==> config.mk <==
export PLATFORM = ihp-sg13g2
export DESIGN_NAME = btn_pulse_conditioner
export DESIGN_NICKNAME = d
export VERILOG_FILES = /design/src/rtl/btn_pulse_conditioner_pkg.sv /design/src/rtl/btn_pulse_conditioner_channel.sv /design/src/rtl/btn_pulse_conditioner.sv
export SDC_FILE = /design/constraint.sdc
export NUM_CORES = 1
export LEC_CHECK = 0
export BUFFER_PORTS_ARGS = -buffer_cell sg13g2_buf_4
export CAP_MARGIN = 40
export CELL_PAD_IN_SITES_DETAIL_PLACEMENT = 1
export CELL_PAD_IN_SITES_GLOBAL_PLACEMENT = 1
export CORE_MARGIN = 24
export CORE_UTILIZATION = 50
export DETAILED_ROUTE_END_ITERATION = 8
export PLACE_DENSITY = 0.82
export SYNTH_ARGS = -nofsm -noshare
export SYNTH_HDL_FRONTEND = slang
export SYNTH_SLANG_ARGS = --single-unit
==> constraint.sdc <==
create_clock -name clk -period 2.35 [get_ports clk]
set_input_delay 0.47 -clock clk [delete_from_list [all_inputs] [get_ports clk]]
set_output_delay 0.47 -clock clk [all_outputs]
set_load 0.02 [all_outputs]
==> src/rtl/btn_pulse_conditioner_pkg.sv <==
// btn_pulse_conditioner_pkg: channel FSM encoding and timing helpers shared by the button conditioner.
package btn_pulse_conditioner_pkg;

    typedef enum logic [2:0] {
        IDLE,
        DB_PRESS,
        HELD,
        REPEAT,
        DB_RELEASE
    } state_t;

    function automatic int ms_to_ticks(int clk_hz, int ms);
        return clk_hz / 1000 * ms;
    endfunction

    function automatic int max3(int a, int b, int c);
        return (a > b) ? ((a > c) ? a : c) : ((b > c) ? b : c);
    endfunction

endpackage

==> src/rtl/btn_pulse_conditioner_channel.sv <==
// btn_channel: one button -- 2-FF synchroniser, debounce FSM and saturating counter.
// Auto-repeat states exist only when BTN_AUTOREPEAT_EN is defined.
module btn_channel
    import btn_pulse_conditioner_pkg::*;
#(
    parameter int DB_TICKS   = 10,
    parameter int HOLD_TICKS = 50,
    parameter int REP_TICKS  = 20,
    parameter bit ACTIVE_LOW = 1'b1
) (
    input  logic clk,
    input  logic rst,
    input  logic btn,
    output logic pulse,
    output logic level,
    output logic rpt
);

    localparam int CW = $clog2(max3(DB_TICKS, HOLD_TICKS, REP_TICKS));
    localparam logic REL = ACTIVE_LOW;
    localparam logic [CW-1:0] DB_END = CW'(DB_TICKS - 1);

    logic [1:0]    sync;
    logic          p;
    logic          pulse_nx;
    logic [CW-1:0] cnt, cnt_nx, cnt_inc;
    state_t        state, state_nx;

    always_ff @(posedge clk or negedge rst) begin
        if (!rst) begin
            sync  <= {2{REL}};
            state <= IDLE;
            cnt   <= '0;
            pulse <= 1'b0;
        end else begin
            sync  <= {sync[0], btn};
            state <= state_nx;
            cnt   <= cnt_nx;
            pulse <= pulse_nx;
        end
    end

    assign p       = sync[1] ^ REL;
    assign cnt_inc = (&cnt) ? cnt : cnt + 1'b1;

    // Release always wins over a coinciding hold/repeat expiry.
    always_comb begin
        state_nx = state;
        cnt_nx   = cnt_inc;
        pulse_nx = 1'b0;
        case (state)
            IDLE: begin
                cnt_nx = '0;
                if (p) state_nx = DB_PRESS;
            end
            DB_PRESS:
                if (!p) begin
                    state_nx = IDLE;
                    cnt_nx   = '0;
                end else if (cnt == DB_END) begin
                    state_nx = HELD;
                    pulse_nx = 1'b1;
                    cnt_nx   = '0;
                end
            HELD:
                if (!p) begin
                    state_nx = DB_RELEASE;
                    cnt_nx   = '0;
`ifdef BTN_AUTOREPEAT_EN
                end else if (cnt == CW'(HOLD_TICKS - 1)) begin
                    state_nx = REPEAT;
                    pulse_nx = 1'b1;
                    cnt_nx   = '0;
                end
            REPEAT:
                if (!p) begin
                    state_nx = DB_RELEASE;
                    cnt_nx   = '0;
                end else if (cnt == CW'(REP_TICKS - 1)) begin
                    pulse_nx = 1'b1;
                    cnt_nx   = '0;
                end
`else
                end else begin
                    cnt_nx = '0;
                end
`endif
            DB_RELEASE:
                if (p) begin
                    state_nx = HELD;
                    cnt_nx   = '0;
                end else if (cnt == DB_END) begin
                    state_nx = IDLE;
                    cnt_nx   = '0;
                end
            default: begin
                state_nx = IDLE;
                cnt_nx   = '0;
            end
        endcase
    end

    assign level = (state == HELD) || (state == REPEAT) || (state == DB_RELEASE);
`ifdef BTN_AUTOREPEAT_EN
    assign rpt = (state == REPEAT);
`else
    assign rpt = 1'b0;
`endif

endmodule

==> src/rtl/btn_pulse_conditioner.sv <==
// btn_pulse_conditioner: N independent debounced press-pulse channels feeding the pulse adder.
// Optional hold-to-repeat behaviour is compiled in with BTN_AUTOREPEAT_EN.
module btn_pulse_conditioner
    import btn_pulse_conditioner_pkg::*;
#(
    parameter int N_BTN            = 4,
    parameter int CLK_FREQ_HZ      = 12000000,
    parameter int DEBOUNCE_TIME_MS = 10,
    parameter int HOLD_TIME_MS     = 500,
    parameter int REPEAT_TIME_MS   = 100,
    parameter bit BTN_ACTIVE_LOW   = 1'b1
) (
    input  logic             clk,
    input  logic             rst,
    input  logic [N_BTN-1:0] btn_in,
    output logic [N_BTN-1:0] pulse_out,
    output logic [N_BTN-1:0] level_out,
    output logic [N_BTN-1:0] repeat_out
);

    localparam int DB_TICKS   = ms_to_ticks(CLK_FREQ_HZ, DEBOUNCE_TIME_MS);
    localparam int HOLD_TICKS = ms_to_ticks(CLK_FREQ_HZ, HOLD_TIME_MS);
    localparam int REP_TICKS  = ms_to_ticks(CLK_FREQ_HZ, REPEAT_TIME_MS);

    if (N_BTN < 1 || DB_TICKS < 2 || HOLD_TICKS < 2 || REP_TICKS < 2) begin : g_bad_cfg
        $error("btn_pulse_conditioner: N_BTN must be >= 1 and every tick count >= 2");
    end

    for (genvar i = 0; i < N_BTN; i++) begin : g_ch
        btn_channel #(
            .DB_TICKS  (DB_TICKS),
            .HOLD_TICKS(HOLD_TICKS),
            .REP_TICKS (REP_TICKS),
            .ACTIVE_LOW(BTN_ACTIVE_LOW)
        ) u_ch (
            .clk  (clk),
            .rst  (rst),
            .btn  (btn_in[i]),
            .pulse(pulse_out[i]),
            .level(level_out[i]),
            .rpt  (repeat_out[i])
        );
    end

endmodule

### Word level (Yosys, flattened, before mapping)

Index checks and enable logic that the tools add are counted.

| operators by class | value |
|---|---|
| add/subtract/negate cells | 4 |
| equal/unequal tests | 36 |
| reduce and logical (&&, ||, !) cells | 20 |
| mux-type cells | 60 |

Operators with widths:

| kind | number |
|---|---|
| 23-bit two-way mux | 16 |
| 23-bit case mux with 2 select lines | 4 |
| 23-bit by 1-bit adder with 23-bit output (second input constant) | 4 |
| 23-bit by 17-bit == test with 1-bit output (second input constant) | 4 |
| 23-bit AND reduction | 4 |
| 3-bit two-way mux | 24 |
| 3-bit case mux with 4 select lines | 4 |
| 3-bit by 2-bit == test with 1-bit output (second input constant) | 8 |
| 4-bit AND reduction | 4 |
| 3-bit by 1-bit == test with 1-bit output (second input constant) | 4 |
| 3-bit == test (second input constant) | 4 |
| 3-bit logical NOT | 4 |
| 1-bit two-way mux | 12 |
| 3-bit by 1-bit != test with 1-bit output (second input constant) | 4 |
| 3-bit != test (second input constant) | 4 |
| 1-bit logical OR | 8 |
| 2-bit by 1-bit != test with 1-bit output (second input constant) | 4 |
| 2-bit != test (second input constant) | 4 |

| storage, ports and cells | value |
|---|---|
| logic and storage cells | 136 |
| output and inout port bits | 12 |
| bits in registers | 116 |

### Logic depth before layout (Yosys ltp)

Gate-level depths: netlist of the first run.

| depth | value |
|---|---|
| word-level depth | 5 |
| depth in mapped cells | 8 |

### Cells and area by module

From an unflattened synthesis of the first run, not the netlist that was laid out.

| second synthesis, totals | value |
|---|---|
| cell total of the unflattened synthesis | 590 |
| area total of the unflattened synthesis | 10692.1 um^2 |

By module, submodules not included:

| module | cells each | area an instance (um^2) | instances |
|---|---|---|---|
| btn_channel at g_ch[1].u_ch ... | 148 | 2717.9 | 2 |
| btn_channel at g_ch[0].u_ch | 147 | 2643.5 | 1 |
| btn_channel at g_ch[3].u_ch | 147 | 2612.7 | 1 |

### Worst setup path before layout of the first run

Ideal clock, no wire load.

| path | value |
|---|---|
| path type | reg2reg |
| from | register g_ch[1].u_ch.cnt[9] |
| to | register g_ch[1].u_ch.cnt[18] |
| setup time | 0.122 ns |
| setup slack | 1.154 ns |
| period minus slack after synthesis | 1.196 ns |
| cell stages (with the launch flop) | 9 |
| buffers on the path | 3 |
| data arrival time | 1.073 ns |
| cells stage by stage | dfrbpq_1 -> buf_2 -> and4_1 -> buf_2 -> and4_1 -> buf_2 -> and3_1 -> mux2_1 -> nor2b_1 |

| on the way | value |
|---|---|
| word-level cells in the longest chain between the ends | 5 |
| elaborated cells on any way between the ends | 8 |
| classes of those cells | add/sub: 1; eq/ne: 1; mux: 5; reduce/logical: 1 |

RTL lines:

| element | line | RTL |
|---|---|---|
| from (decl) | btn_pulse_conditioner_channel.sv:26 | `logic [CW-1:0] cnt, cnt_nx, cnt_inc;` |
| from (signal assigned) | btn_pulse_conditioner_channel.sv:38 | `cnt <= cnt_nx;` |
| 23-bit by 1-bit adder with 23-bit output / 23-bit AND reduction (equally long branches) | btn_pulse_conditioner_channel.sv:44 | `assign cnt_inc = (&cnt) ? cnt : cnt + 1'b1;` |
| 23-bit two-way mux | btn_pulse_conditioner_channel.sv:44 |  |
| 23-bit two-way mux * | btn_pulse_conditioner_channel.sv:60, btn_pulse_conditioner_channel.sv:92 |  |
| 23-bit two-way mux (on tied branches) | btn_pulse_conditioner_channel.sv:57, btn_pulse_conditioner_channel.sv:89 |  |
| 23-bit case mux with 2 select lines * | btn_pulse_conditioner_channel.sv:51 | `case (state)` |
| named net g_ch[1].u_ch.cnt_nx[18] | btn_pulse_conditioner_channel.sv:26 |  |

Mark *: on every way through the listed nets, which the timed path passes. The rest lies on a longest branch.
A chain may end at the register's enable or synchronous reset.

### Final worst setup path of the first run

| path | value |
|---|---|
| from | register g_ch[0].u_ch.cnt[0] |
| to | register g_ch[0].u_ch.cnt[0] |

| on the way | value |
|---|---|
| word-level cells in the longest chain between the ends | 5 |
| elaborated cells on any way between the ends | 8 |
| classes of those cells | add/sub: 1; eq/ne: 1; mux: 5; reduce/logical: 1 |

RTL lines:

| element | line |
|---|---|
| from (decl) | btn_pulse_conditioner_channel.sv:26 |
| from (signal assigned) | btn_pulse_conditioner_channel.sv:38 |
| 23-bit by 1-bit adder with 23-bit output / 23-bit AND reduction (equally long branches) | btn_pulse_conditioner_channel.sv:44 |
| 23-bit two-way mux | btn_pulse_conditioner_channel.sv:44 |
| 23-bit two-way mux * | btn_pulse_conditioner_channel.sv:60, btn_pulse_conditioner_channel.sv:92 |
| 23-bit two-way mux (on tied branches) | btn_pulse_conditioner_channel.sv:57, btn_pulse_conditioner_channel.sv:89 |
| 23-bit case mux with 2 select lines * | btn_pulse_conditioner_channel.sv:51 |
| named net g_ch[0].u_ch.cnt_nx[0] | btn_pulse_conditioner_channel.sv:26 |

Marks and branches as above.

==> results of run 1 <==
## where the power goes
part / total (mW) / switching [mW] / internal (mW)
registers: 2.70 / 0.0108 / 2.69
clock network: 2.82 / 0.795 / 2.03
logic: 0.0783 / 0.0564 / 0.0219
## cell usage after synthesis, types with 17 or more instances
cell type,instances,area (um^2)
nor2_1,26,189
nand2_1,40,290
nor3_1,17,154
nand3_1,31,281
buf_1,35,254
nand4_1,27,294
xnor2_1,26,377
dfrbpq_1,116,5680
xor2_1,25,363
nand2b_1,24,218
nor2b_1,18,163
a21oi_1,94,853
inv_1,31,169
## kinds of logic (layout without fill, tap and decap cells)
kind of cell,count (synthesis),after routing,share of synthesized area (%)
other cells,1,4,0.0656
mux,9,9,1.48
flops,116,116,51.3
simple gates,263,263,23.4
xor+xnor,51,51,6.69
buf+inv,90,141,6.90
compound gates,118,118,10.1
## how the worst min path moves through the flow
stage | endpoint | slack (ns) | depth (start not counted)
global route | g_ch[2].u_ch.sync[1] | 0.18 | 0
detailed placement | g_ch[3].u_ch.sync[1] | 0.19 | 0
finish | g_ch[0].u_ch.sync[1] | 0.19 | 0
global placement | g_ch[3].u_ch.sync[1] | 0.19 | 0
CTS | g_ch[0].u_ch.sync[1] | 0.19 | 0
floorplan | g_ch[0].u_ch.sync[1] | 0.18 | 0
## metal layers
| layer | track usage [%] | routed length, um |
|---|---|---|
| Metal2 | 18.9 | 11300 |
| Metal4 | 0.0455 | 398 |
| Metal5 | 0 | 0 |
| Metal3 | 9.93 | 7860 |
## per-stage QoR
| stage | power, mW | utilization (%) | setup WS [ns] | hold slack (ns) |
|---|---|---|---|---|
| 2_1_floorplan | 2.75 | - | 1.15 | 0.184 |
| 3_3_place_gp | 2.79 | 51.4 | 0.797 | 0.187 |
| 3_5_place_dp | 2.79 | 51.4 | 0.666 | 0.186 |
| 4_1_cts | 5.61 | 58.8 | 0.594 | 0.185 |
| 5_1_grt | 5.74 | 58.8 | 0.444 | 0.182 |
| 6_report | 5.60 | 58.8 | 0.614 | 0.190 |
## critical path, delay by kind of cell, from the launching register on
kind / cells / cell delay (ns)
AND/OR/NAND/NOR: 4 / 1.04
flip-flops: 1 / 0.23
buffers and inverters: 1 / 0.21
AO/OA/AOI/OAI: 1 / 0.12
## cell type report
cell class / instances / area [um^2] / share of cell area [%]
inverters: 31 / 169 / 1.35
repair buffers: 49 / 455 / 3.64
clock inverters: 12 / 65.3 / 0.522
clock buffers: 49 / 1500 / 12.0
multi-input cells: 441 / 4620 / 36.9
flip-flops and latches: 116 / 5680 / 45.4
tie cells: 4 / 29.0 / 0.232
## flip-flops by register name, summed over array words and instances (netlist names)
signal / flops
g_ch.u_ch.pulse: 4
g_ch.u_ch.state: 12
g_ch.u_ch.sync: 8
g_ch.u_ch.cnt: 92
==> run_results.csv, run 1 <==
group,metric,value,unit
status,status,"complete, but fails checks",
status,violations,"max-fanout violations",
clock_tree,cts_setup_buffers,0,
min_path,hold_path_class,"reg -> reg",
critical_path,cp_cell_sequence,"nand4_1 -> nor3_2 -> nor2b_1 -> nand3_1 -> buf_1 -> a21oi_1",
critical_path,critPathCapture,"g_ch[0].u_ch.cnt[0]",
clock_tree,clkSlewWorstSetupHoldPaths,0.02,ns
cells_and_area,syn2layout_area_growth,13.1,%
place,port_buffers,13,
global_route,grt-ovfl-total,0,
critical_path,start_kind,"register",
logic_synthesis,synth_area,11100,um^2
critical_path,startpoint,"g_ch[0].u_ch.cnt[0]",
power_and_ir_drop,power_density,447,nW/um^2
floorplan,initial_core_util,52.0,%
cells_and_area,layout_common_cells,"116 x dfrbpq_1, 94 x a21oi_1, 43 x inv_1",
critical_path,critPathArrivalTime,1.96,ns
cells_and_area,final_design_area_no_fill,12500,um^2
critical_path,crit_type,"reg -> reg",
global_route,grt_pass1_wl,32400,um
cells_and_area,drive_gt1_share,11.0,%
clock_tree,clock_path_buffers,3,
detailed_routing,antenna_left,0,
critical_path,path_max_fanout,8,
power_and_ir_drop,leakagePower,559,nW
timing,max_freq,576,MHz
detailed_routing,wl_per_cell,27.8,um
detailed_routing,via_per_inst,6.78,
place,hpwl,13100,um
cells_and_area,final_cells,702,
timing,drv_fanout,1,
floorplan,fp.coreArea,21300,um^2
cells_and_area,final_common_cell,"dfrbpq_1",
detailed_routing,drtPass1Iterations,4,
power_and_ir_drop,vdd_drop_max,5.60,mV
clock_tree,htree_levels,5,
critical_path,worst-r2r-cell-count,6,
timing,fin_crit,1.74,ns
floorplan,die_h,197,um
timing,slew_violations,0,
floorplan,fp.dieW,197,um
clock_tree,cts.sinks,116,
floorplan,die_area,38700,um^2
timing,final.setup.tns,0,ns
logic_synthesis,synthCells,648,
timing,rsz0062_at_grt,"no",
global_route,grt_start_max_net_pins,17,
clock_tree,clk_latency,0.37,ns
detailed_routing,drtIter0Drc,246,
floorplan,rows,38,
cells_and_area,n_antenna_cell,0,
timing,post-route-period-util,73.9,%
critical_path,r2r_slack,0.61,ns
clock_tree,numCtsBuffers,49,
place,placed_cells,641,
critical_path,slowest_delay,0.38,ns
critical_path,worstPathRequired,2.57,ns
global_route,antenna_found_initial,0,
place,placed_area,11000,um^2
critical_path,slowest_stage,"nand4_1",
flow_run,maxCapViolCount,0,
min_path,min_from,"g_ch[0].u_ch.sync[0]",
timing,skew,0.0108,ns
global_route,grtUsageTotal,6.97,%
clock_tree,root_buffer,"buf_8",
critical_path,r2r_end,"g_ch[0].u_ch.cnt[0]",
logic_synthesis,synth_cell_types,34,
cells_and_area,fillCellCount,1316,
floorplan,num_io_pins,18,
logic_synthesis,syn_area_per_cell,17.1,um^2
clock_tree,hold_buffers,0,
detailed_routing,vias,4757,
logic_synthesis,yosysWarnings,1,
clock_tree,cts_resized,0,
global_route,grt_pass1_vias,5019,
cells_and_area,nets,698,
place,gp_congestion,0.497,
detailed_routing,postRouteWirelength,19500,um
timing,slew_headroom,83.8,%
clock_tree,cts_tree,"built",
logic_synthesis,ys_seq_elements,116,
critical_path,crit_path_end_kind,"register",
detailed_routing,drc,0,
logic_synthesis,seq_area_frac_synth,51.3,%
critical_path,rr_startpoint,"g_ch[0].u_ch.cnt[0]",
timing,finalSetupViolCount,0,
floorplan,taps,0,
timing,hold_viol,0,
timing,worst_pin_slew,0.405,ns
logic_synthesis,synthFlopType,"dfrbpq_1",
No activity file was read; power rests on OpenSTA's default activity.
==> run 2, diff against run 1 <==
--- a/config.mk
+++ b/config.mk
@@ -10,9 +10,9 @@
 export CELL_PAD_IN_SITES_DETAIL_PLACEMENT = 1
 export CELL_PAD_IN_SITES_GLOBAL_PLACEMENT = 1
 export CORE_MARGIN = 24
-export CORE_UTILIZATION = 50
+export CORE_UTILIZATION = 46
 export DETAILED_ROUTE_END_ITERATION = 8
-export PLACE_DENSITY = 0.82
+export PLACE_DENSITY = 0.8
 export SYNTH_ARGS = -nofsm -noshare
 export SYNTH_HDL_FRONTEND = slang
 export SYNTH_SLANG_ARGS = --single-unit
==> constraint.sdc (replaced) <==
create_clock -name clk -period 1.5 [get_ports clk]
set_input_delay 0.3 -clock clk [delete_from_list [all_inputs] [get_ports clk]]
set_output_delay 0.3 -clock clk [all_outputs]
set_load 0.02 [all_outputs]
==> run 2 against run 1 <==
The run still ends with max-fanout violations unresolved. Final cell count grew 3.0%. Maximum frequency grew 23%. Combinational power grew 58%. Count of clock-buffer cells in the layout is the same. Via count grew 1.5%. Die area grew 6.5%. Clock skew shrank 0.0047 ns. First-iteration DRC count grew 8.5%. Utilization shrank 4.6 points.
==> run_results.csv, run 2 (synthesized netlist as in run 1, its figures left out) <==
group,metric,value,unit
critical_path,worstPathRequired,1.72,ns
critical_path,critPathArrivalTime,1.62,ns
detailed_routing,wl_metal4,385,um
timing,finalSetupViolCount,0,
status,violations,"max-fanout violations",
cells_and_area,multi_input_area,4630,um^2
clock_tree,cts.sinks,116,
global_route,grt_pass1_wl,31900,um
floorplan,die_h,203,um
floorplan,taps,0,
critical_path,cp_cell_sequence,"nand4_1 -> nor3_2 -> nor2b_1 -> nand3_1 -> buf_2 -> a21oi_1",
detailed_routing,wl_per_cell,27.0,um
critical_path,r2r_slack,0.09,ns
floorplan,fp.coreArea,23400,um^2
critical_path,path_max_fanout,8,
power_and_ir_drop,leakagePower,676,nW
critical_path,worst-r2r-cell-count,6,
flow_run,maxCapViolCount,0,
cells_and_area,n_antenna_cell,0,
place,gp_congestion,0.474,
detailed_routing,metal3_length,7630,um
floorplan,initial_core_util,47.2,%
global_route,metal3_usage,9.03,%
floorplan,fp.dieW,203,um
cells_and_area,post-route-util,54.1,%
global_route,grt-ovfl-total,0,
global_route,antenna_found_initial,0,
timing,rsz0062_at_grt,"no",
clock_tree,clock_path_buffers,3,
power_and_ir_drop,vdd_drop_max,7.74,mV
critical_path,crit_path_end_kind,"register",
clock_tree,clkSlewWorstSetupHoldPaths,0.02,ns
critical_path,cp_top_family,"simple AND/OR/NAND/NOR gates",
cells_and_area,reg_top3,"g_ch.u_ch.cnt x92, g_ch.u_ch.state x12, g_ch.u_ch.sync x8",
cells_and_area,layout_common_cells,"116 x dfrbpq_1, 94 x a21oi_1, 52 x buf_1",
detailed_routing,metal2Wirelength,11500,um
critical_path,slowest_delay,0.26,ns
critical_path,start_kind,"register",
timing,skew,0.00609,ns
clock_tree,htree_levels,5,
detailed_routing,postRouteWirelength,19500,um
global_route,grt_start_max_net_pins,17,
cells_and_area,syn2layout_area_growth,14.6,%
timing,drv_fanout,1,
cells_and_area,nets,719,
cells_and_area,largest_reg_flops,92,
cells_and_area,drive_gt1_share,11.1,%
timing,max_freq,711,MHz
clock_tree,cts_tree,"built",
power_and_ir_drop,power_density,691,nW/um^2
floorplan,num_io_pins,18,
timing,post-route-period-util,93.8,%
clock_tree,clk_latency,0.36,ns
global_route,grt_pass1_vias,5026,
detailed_routing,vias,4828,
timing,final.setup.tns,0,ns
timing,worst_pin_slew,0.335,ns
floorplan,rows,40,
place,port_buffers,13,
critical_path,cp.depth,6,
detailed_routing,antenna_left,0,
min_path,hold_path_class,"in -> reg",
detailed_routing,drtIter0Drc,267,
global_route,grtUsagemetal2,17.5,%
critical_path,slowest_stage,"dfrbpq_1",
floorplan,die_area,41300,um^2
critical_path,crit_type,"reg -> reg",
critical_path,crit_buf_inv,1,
status,status,"complete, but fails checks",
cells_and_area,regMostFlops,"g_ch.u_ch.cnt",
detailed_routing,drtPass1Iterations,4,
place,hpwl,13300,um
clock_tree,numCtsBuffers,49,
global_route,top_usage_layer,"Metal2",
cells_and_area,area.sequential,5680,um^2
timing,fin_crit,1.41,ns
cells_and_area,fillCellCount,1513,
timing,hold_viol,0,
detailed_routing,drc,0,
clock_tree,root_buffer,"buf_8",
min_path,hold_depth,2,
global_route,grtUsageTotal,6.41,%
timing,slew_violations,0,
global_route,use_metal4,0.0955,%
detailed_routing,via_per_inst,6.68,
timing,whs,0.0570,ns
cells_and_area,final_common_cell,"dfrbpq_1",
timing,slew_headroom,86.6,%
-- run 2: cell count changes in the layout (fill, tap and decap cells not counted) --
cell	before	now
nor4_1	15	14
buf_2	3	5
buf_1	33	52
nor4_2	5	6
-- run 2: final timing paths --
| path | startpoint | end |
|---|---|---|
| setup / recovery | g_ch[0].u_ch.cnt[6] | g_ch[0].u_ch.cnt[7] |
| hold / removal | btn_in[2] | g_ch[2].u_ch.sync[0] |
| setup reg to reg | g_ch[0].u_ch.cnt[6] | g_ch[0].u_ch.cnt[7] |
| hold reg to reg | g_ch[3].u_ch.sync[0] | g_ch[3].u_ch.sync[1] |
| max in group asynchronous | rst | g_ch[0].u_ch.cnt[5] |
| min in group asynchronous | rst | g_ch[3].u_ch.cnt[13] |
-- run 2: layout make-up --
type	instances	share of cell area, %
sequential	116	44.8
multi-input combinational	441	36.5
clock buffer	49	11.9
timing repair buffer	70	4.82
inverter	31	1.33
clock inverter	12	0.515
tie	4	0.229
-- run 2: stage by stage --
| step | instances | total power [mW] | setup WS [ns] | instance area [um^2] |
|---|---|---|---|---|
| final | 723 | 8.76 | 0.0937 | 12700 |
| after detailed placement | 656 | 4.38 | 0.0978 | 11100 |
| after CTS | 717 | 8.82 | 0.0676 | 12600 |
| after global routing | 723 | 9.01 | 0.00217 | 12700 |
| after floorplan | 651 | 4.31 | 0.304 | 11100 |
| after global placement | 656 | 4.37 | 0.182 | 11100 |
-- run 2: routing by layer --
metal	share of wire, %	up-vias
Metal2	59	2302
Metal4	2.0	0
Metal1	-	2461
Metal3	39	65
Metal5	0	-
-- run 2: report_power, final --
part,internal [mW],switching [mW]
sequential,4.21,0.0167
clock,3.18,1.24
combinational,0.0369,0.0865
-- run 2: worst reg2reg max path, delay by kind of cell (launching register included) --
family / cells / stage delay [ns]
AO/OA/AOI/OAI: 1 / 0.11
flip-flops: 1 / 0.26
buffers and inverters: 1 / 0.17
AND/OR/NAND/NOR: 4 / 0.73
-- run 2: what timing repair did --
action | CTS | global route
setup endpoints to repair | 0 | 23
gates resized for setup | 0 | 2
setup buffers | 0 | 6
hold buffers | 0 | 0
==> run 3, diff against run 2 <==
--- a/config.mk
+++ b/config.mk
@@ -12,7 +12,8 @@
 export CORE_MARGIN = 24
 export CORE_UTILIZATION = 46
 export DETAILED_ROUTE_END_ITERATION = 8
-export PLACE_DENSITY = 0.8
+export PLACE_DENSITY = 0.79
 export SYNTH_ARGS = -nofsm -noshare
 export SYNTH_HDL_FRONTEND = slang
+export SYNTH_HIERARCHICAL = 1
 export SYNTH_SLANG_ARGS = --single-unit
==> run 3 against run 2 <==
The run still ends with max-fanout violations unresolved. Highest routed layer unchanged. Synthesized cell count shrank 9.0%. Maximum frequency grew 0.35%. Clock skew grew 0.0024 ns. Sequential power is essentially flat. Global-route usage is essentially flat.
==> run_results.csv, run 3 <==
group,metric,value,unit
detailed_routing,via_per_inst,6.67,
power_and_ir_drop,leakagePower,626,nW
detailed_routing,metal3_length,7410,um
clock_tree,numCtsBuffers,49,
floorplan,die_h,200,um
global_route,grt-ovfl-total,0,
floorplan,initial_core_util,47.7,%
detailed_routing,metal2Wirelength,10600,um
detailed_routing,drc,0,
global_route,grtUsageTotal,6.46,%
detailed_routing,wl_per_cell,26.2,um
timing,slew_headroom,86.7,%
status,status,"complete, but fails checks",
clock_tree,hold_buffers,0,
timing,whs,0.0587,ns
cells_and_area,largest_reg_flops,92,
power_and_ir_drop,pwr-share-clk,50.4,%
critical_path,start_kind,"register",
logic_synthesis,syn_area_per_cell,18.1,um^2
clock_tree,root_buffer,"buf_8",
power_and_ir_drop,power_density,693,nW/um^2
timing,skew,0.00845,ns
place,hpwl,12600,um
cells_and_area,syn2layout_area_growth,18.3,%
detailed_routing,vias,4726,
logic_synthesis,ys_seq_elements,116,
timing,finalSetupViolCount,0,
detailed_routing,postRouteWirelength,18600,um
timing,fin_crit,1.40,ns
timing,drv_fanout,1,
floorplan,num_io_pins,18,
critical_path,crit_path_end_kind,"register",
cells_and_area,final_common_cell,"dfrbpq_1",
critical_path,crit_type,"reg -> reg",
floorplan,fp.coreArea,22400,um^2
power_and_ir_drop,intPower,7.42,mW
place,port_buffers,13,
cells_and_area,drive_gt1_share,16.2,%
clock_tree,cts_tree,"built",
timing,max_freq,714,MHz
min_path,hold_path_class,"in -> reg",
detailed_routing,antenna_left,0,
cells_and_area,reg_top3,"g_ch.u_ch/cnt x92, g_ch.u_ch/state x12, g_ch.u_ch/sync x8",
critical_path,slowest_delay,0.23,ns
flow_run,maxCapViolCount,0,
critical_path,crit_buf_inv,1,
global_route,grt_pass1_vias,4974,
timing,post-route-period-util,93.4,%
cells_and_area,final_cells,709,
floorplan,taps,0,
status,violations,"max-fanout violations",
clock_tree,clkSlewWorstSetupHoldPaths,0.02,ns
clock_tree,clock_path_buffers,3,
floorplan,rows,39,
critical_path,cp_top_family,"simple AND/OR/NAND/NOR gates",
global_route,grt_pass1_wl,30700,um
clock_tree,cts.sinks,116,
logic_synthesis,synthCells,590,
global_route,grt_start_max_net_pins,17,
critical_path,worstPathRequired,1.73,ns
power_and_ir_drop,finalPower,8.76,mW
global_route,antenna_found_initial,0,
power_and_ir_drop,p_comb_share,1.4,%
power_and_ir_drop,vdd_drop_max,9.23,mV
cells_and_area,n_antenna_cell,0,
logic_synthesis,synthFlopType,"dfrbpq_1",
logic_synthesis,yosysTopAreaCell,"dfrbpq_1",
cells_and_area,nets,705,
logic_synthesis,seq_area_frac_synth,53.1,%
floorplan,fp.dieW,200,um
detailed_routing,drtPass1Iterations,4,
power_and_ir_drop,p_switching,1.34,mW
timing,hold_viol,0,
critical_path,cp_cell_sequence,"nand3_1 -> nor4_2 -> and3_1 -> nand4_1 -> buf_2 -> a21oi_1",
logic_synthesis,synth_common_cells,"116 x dfrbpq_1, 70 x a21oi_1, 41 x nand3_1, 35 x nand2_1, 31 x xor2_1",
logic_synthesis,synth_cell_types,34,
logic_synthesis,synth_most_common_cell,"dfrbpq_1",
logic_synthesis,yosys-top-cells-area,"dfrbpq_1 53%, a21oi_1 5.9%, xor2_1 4.2%",
detailed_routing,drtIter0Drc,181,
clock_tree,htree_levels,5,
place,gp_congestion,0.449,
cells_and_area,layout_common_cells,"115 x dfrbpq_1, 70 x a21oi_1, 62 x buf_1",
timing,final.setup.tns,0,ns
power_and_ir_drop,seqPwrFrac,48.2,%
critical_path,slowest_stage,"dfrbpq_1",
logic_synthesis,synth_area,10700,um^2
cells_and_area,regMostFlops,"g_ch.u_ch/cnt",
place,placed_cells,639,
logic_synthesis,yosysTopAreaCellShare,53.1,%
logic_synthesis,yosysWarnings,7,
logic_synthesis,syn-num-nets,596,
critical_path,critPathArrivalTime,1.63,ns
detailed_routing,wl_metal4,524,um
power_and_ir_drop,netSwitchingFraction,15.3,%
timing,worst_pin_slew,0.334,ns
clock_tree,clk_latency,0.37,ns
floorplan,die_area,40200,um^2
timing,slew_violations,0,
critical_path,path_max_fanout,8,
## run 3: kinds of logic after synthesis
logic type / Yosys count / share of synthesized area [%]
multiplexers: 1 / 0.170
other: 4 / 0.272
XOR/XNOR: 49 / 6.65
buffers and inverters: 50 / 4.77
flip-flops: 116 / 53.1
AO/OA/AOI/OAI: 131 / 13.4
AND/OR/NAND/NOR: 239 / 21.6
## run 3: final timing paths
path,cells past startpoint,slack [ns],startpoint,end
worst max-delay path,6,0.1,g_ch[2].u_ch/cnt[11],g_ch[2].u_ch/cnt[5]
worst min-delay path,2,0.06,btn_in[0],g_ch[0].u_ch/sync[0]
worst max register to register,6,0.1,g_ch[2].u_ch/cnt[11],g_ch[2].u_ch/cnt[5]
worst min register to register,0,0.19,g_ch[1].u_ch/sync[0],g_ch[1].u_ch/sync[1]
max in group asynchronous,3,0.89,rst,g_ch[2].u_ch/cnt[12]
min in group asynchronous,1,0.16,rst,g_ch[1].u_ch/sync[1]
## run 3: power by group through the flow
stage	combinational (mW)	sequential, mW	clock, mW
after global routing	0.140	4.23	4.64
final	0.125	4.22	4.41
after detailed placement	0.125	4.25	0
after floorplan	0.0524	4.25	0
after CTS	0.127	4.22	4.46
after global placement	0.120	4.25	0
## run 3: area by class of cell
class	count	area [um^2]
multi-input combinational	420	4500
tie	4	29.0
timing repair buffer	86	744
clock inverter	12	65.3
sequential	116	5680
clock buffer	49	1500
inverter	22	120
fill	1392	9780
## run 3: per-stage QoR
step           worst slack [ns]  util [%]  area (um^2)
2_1_floorplan             0.149         -        10700
3_5_place_dp             0.0449      48.9        11000
5_1_grt                 -0.0219      56.4        12700
3_3_place_gp             0.0787      48.9        11000
6_report                 0.0986      56.4        12700
4_1_cts                  0.0165      55.9        12500
## run 3: timing repair
action | in CTS | in global routing
setup buffers | 0 | 9
endpoints found under the setup margin | 0 | 56
resized for setup | 0 | 7
## run 3: routing by layer
layer   vias to the layer above  global-route usage (%)  part of all wire (%)
Metal2                     2232                    17.3                    57
Metal3                       70                    9.34                    40
Metal4                        0                  0.0445                   2.8
Metal1                     2424                       -                     -
Metal5                        -                       0                     0
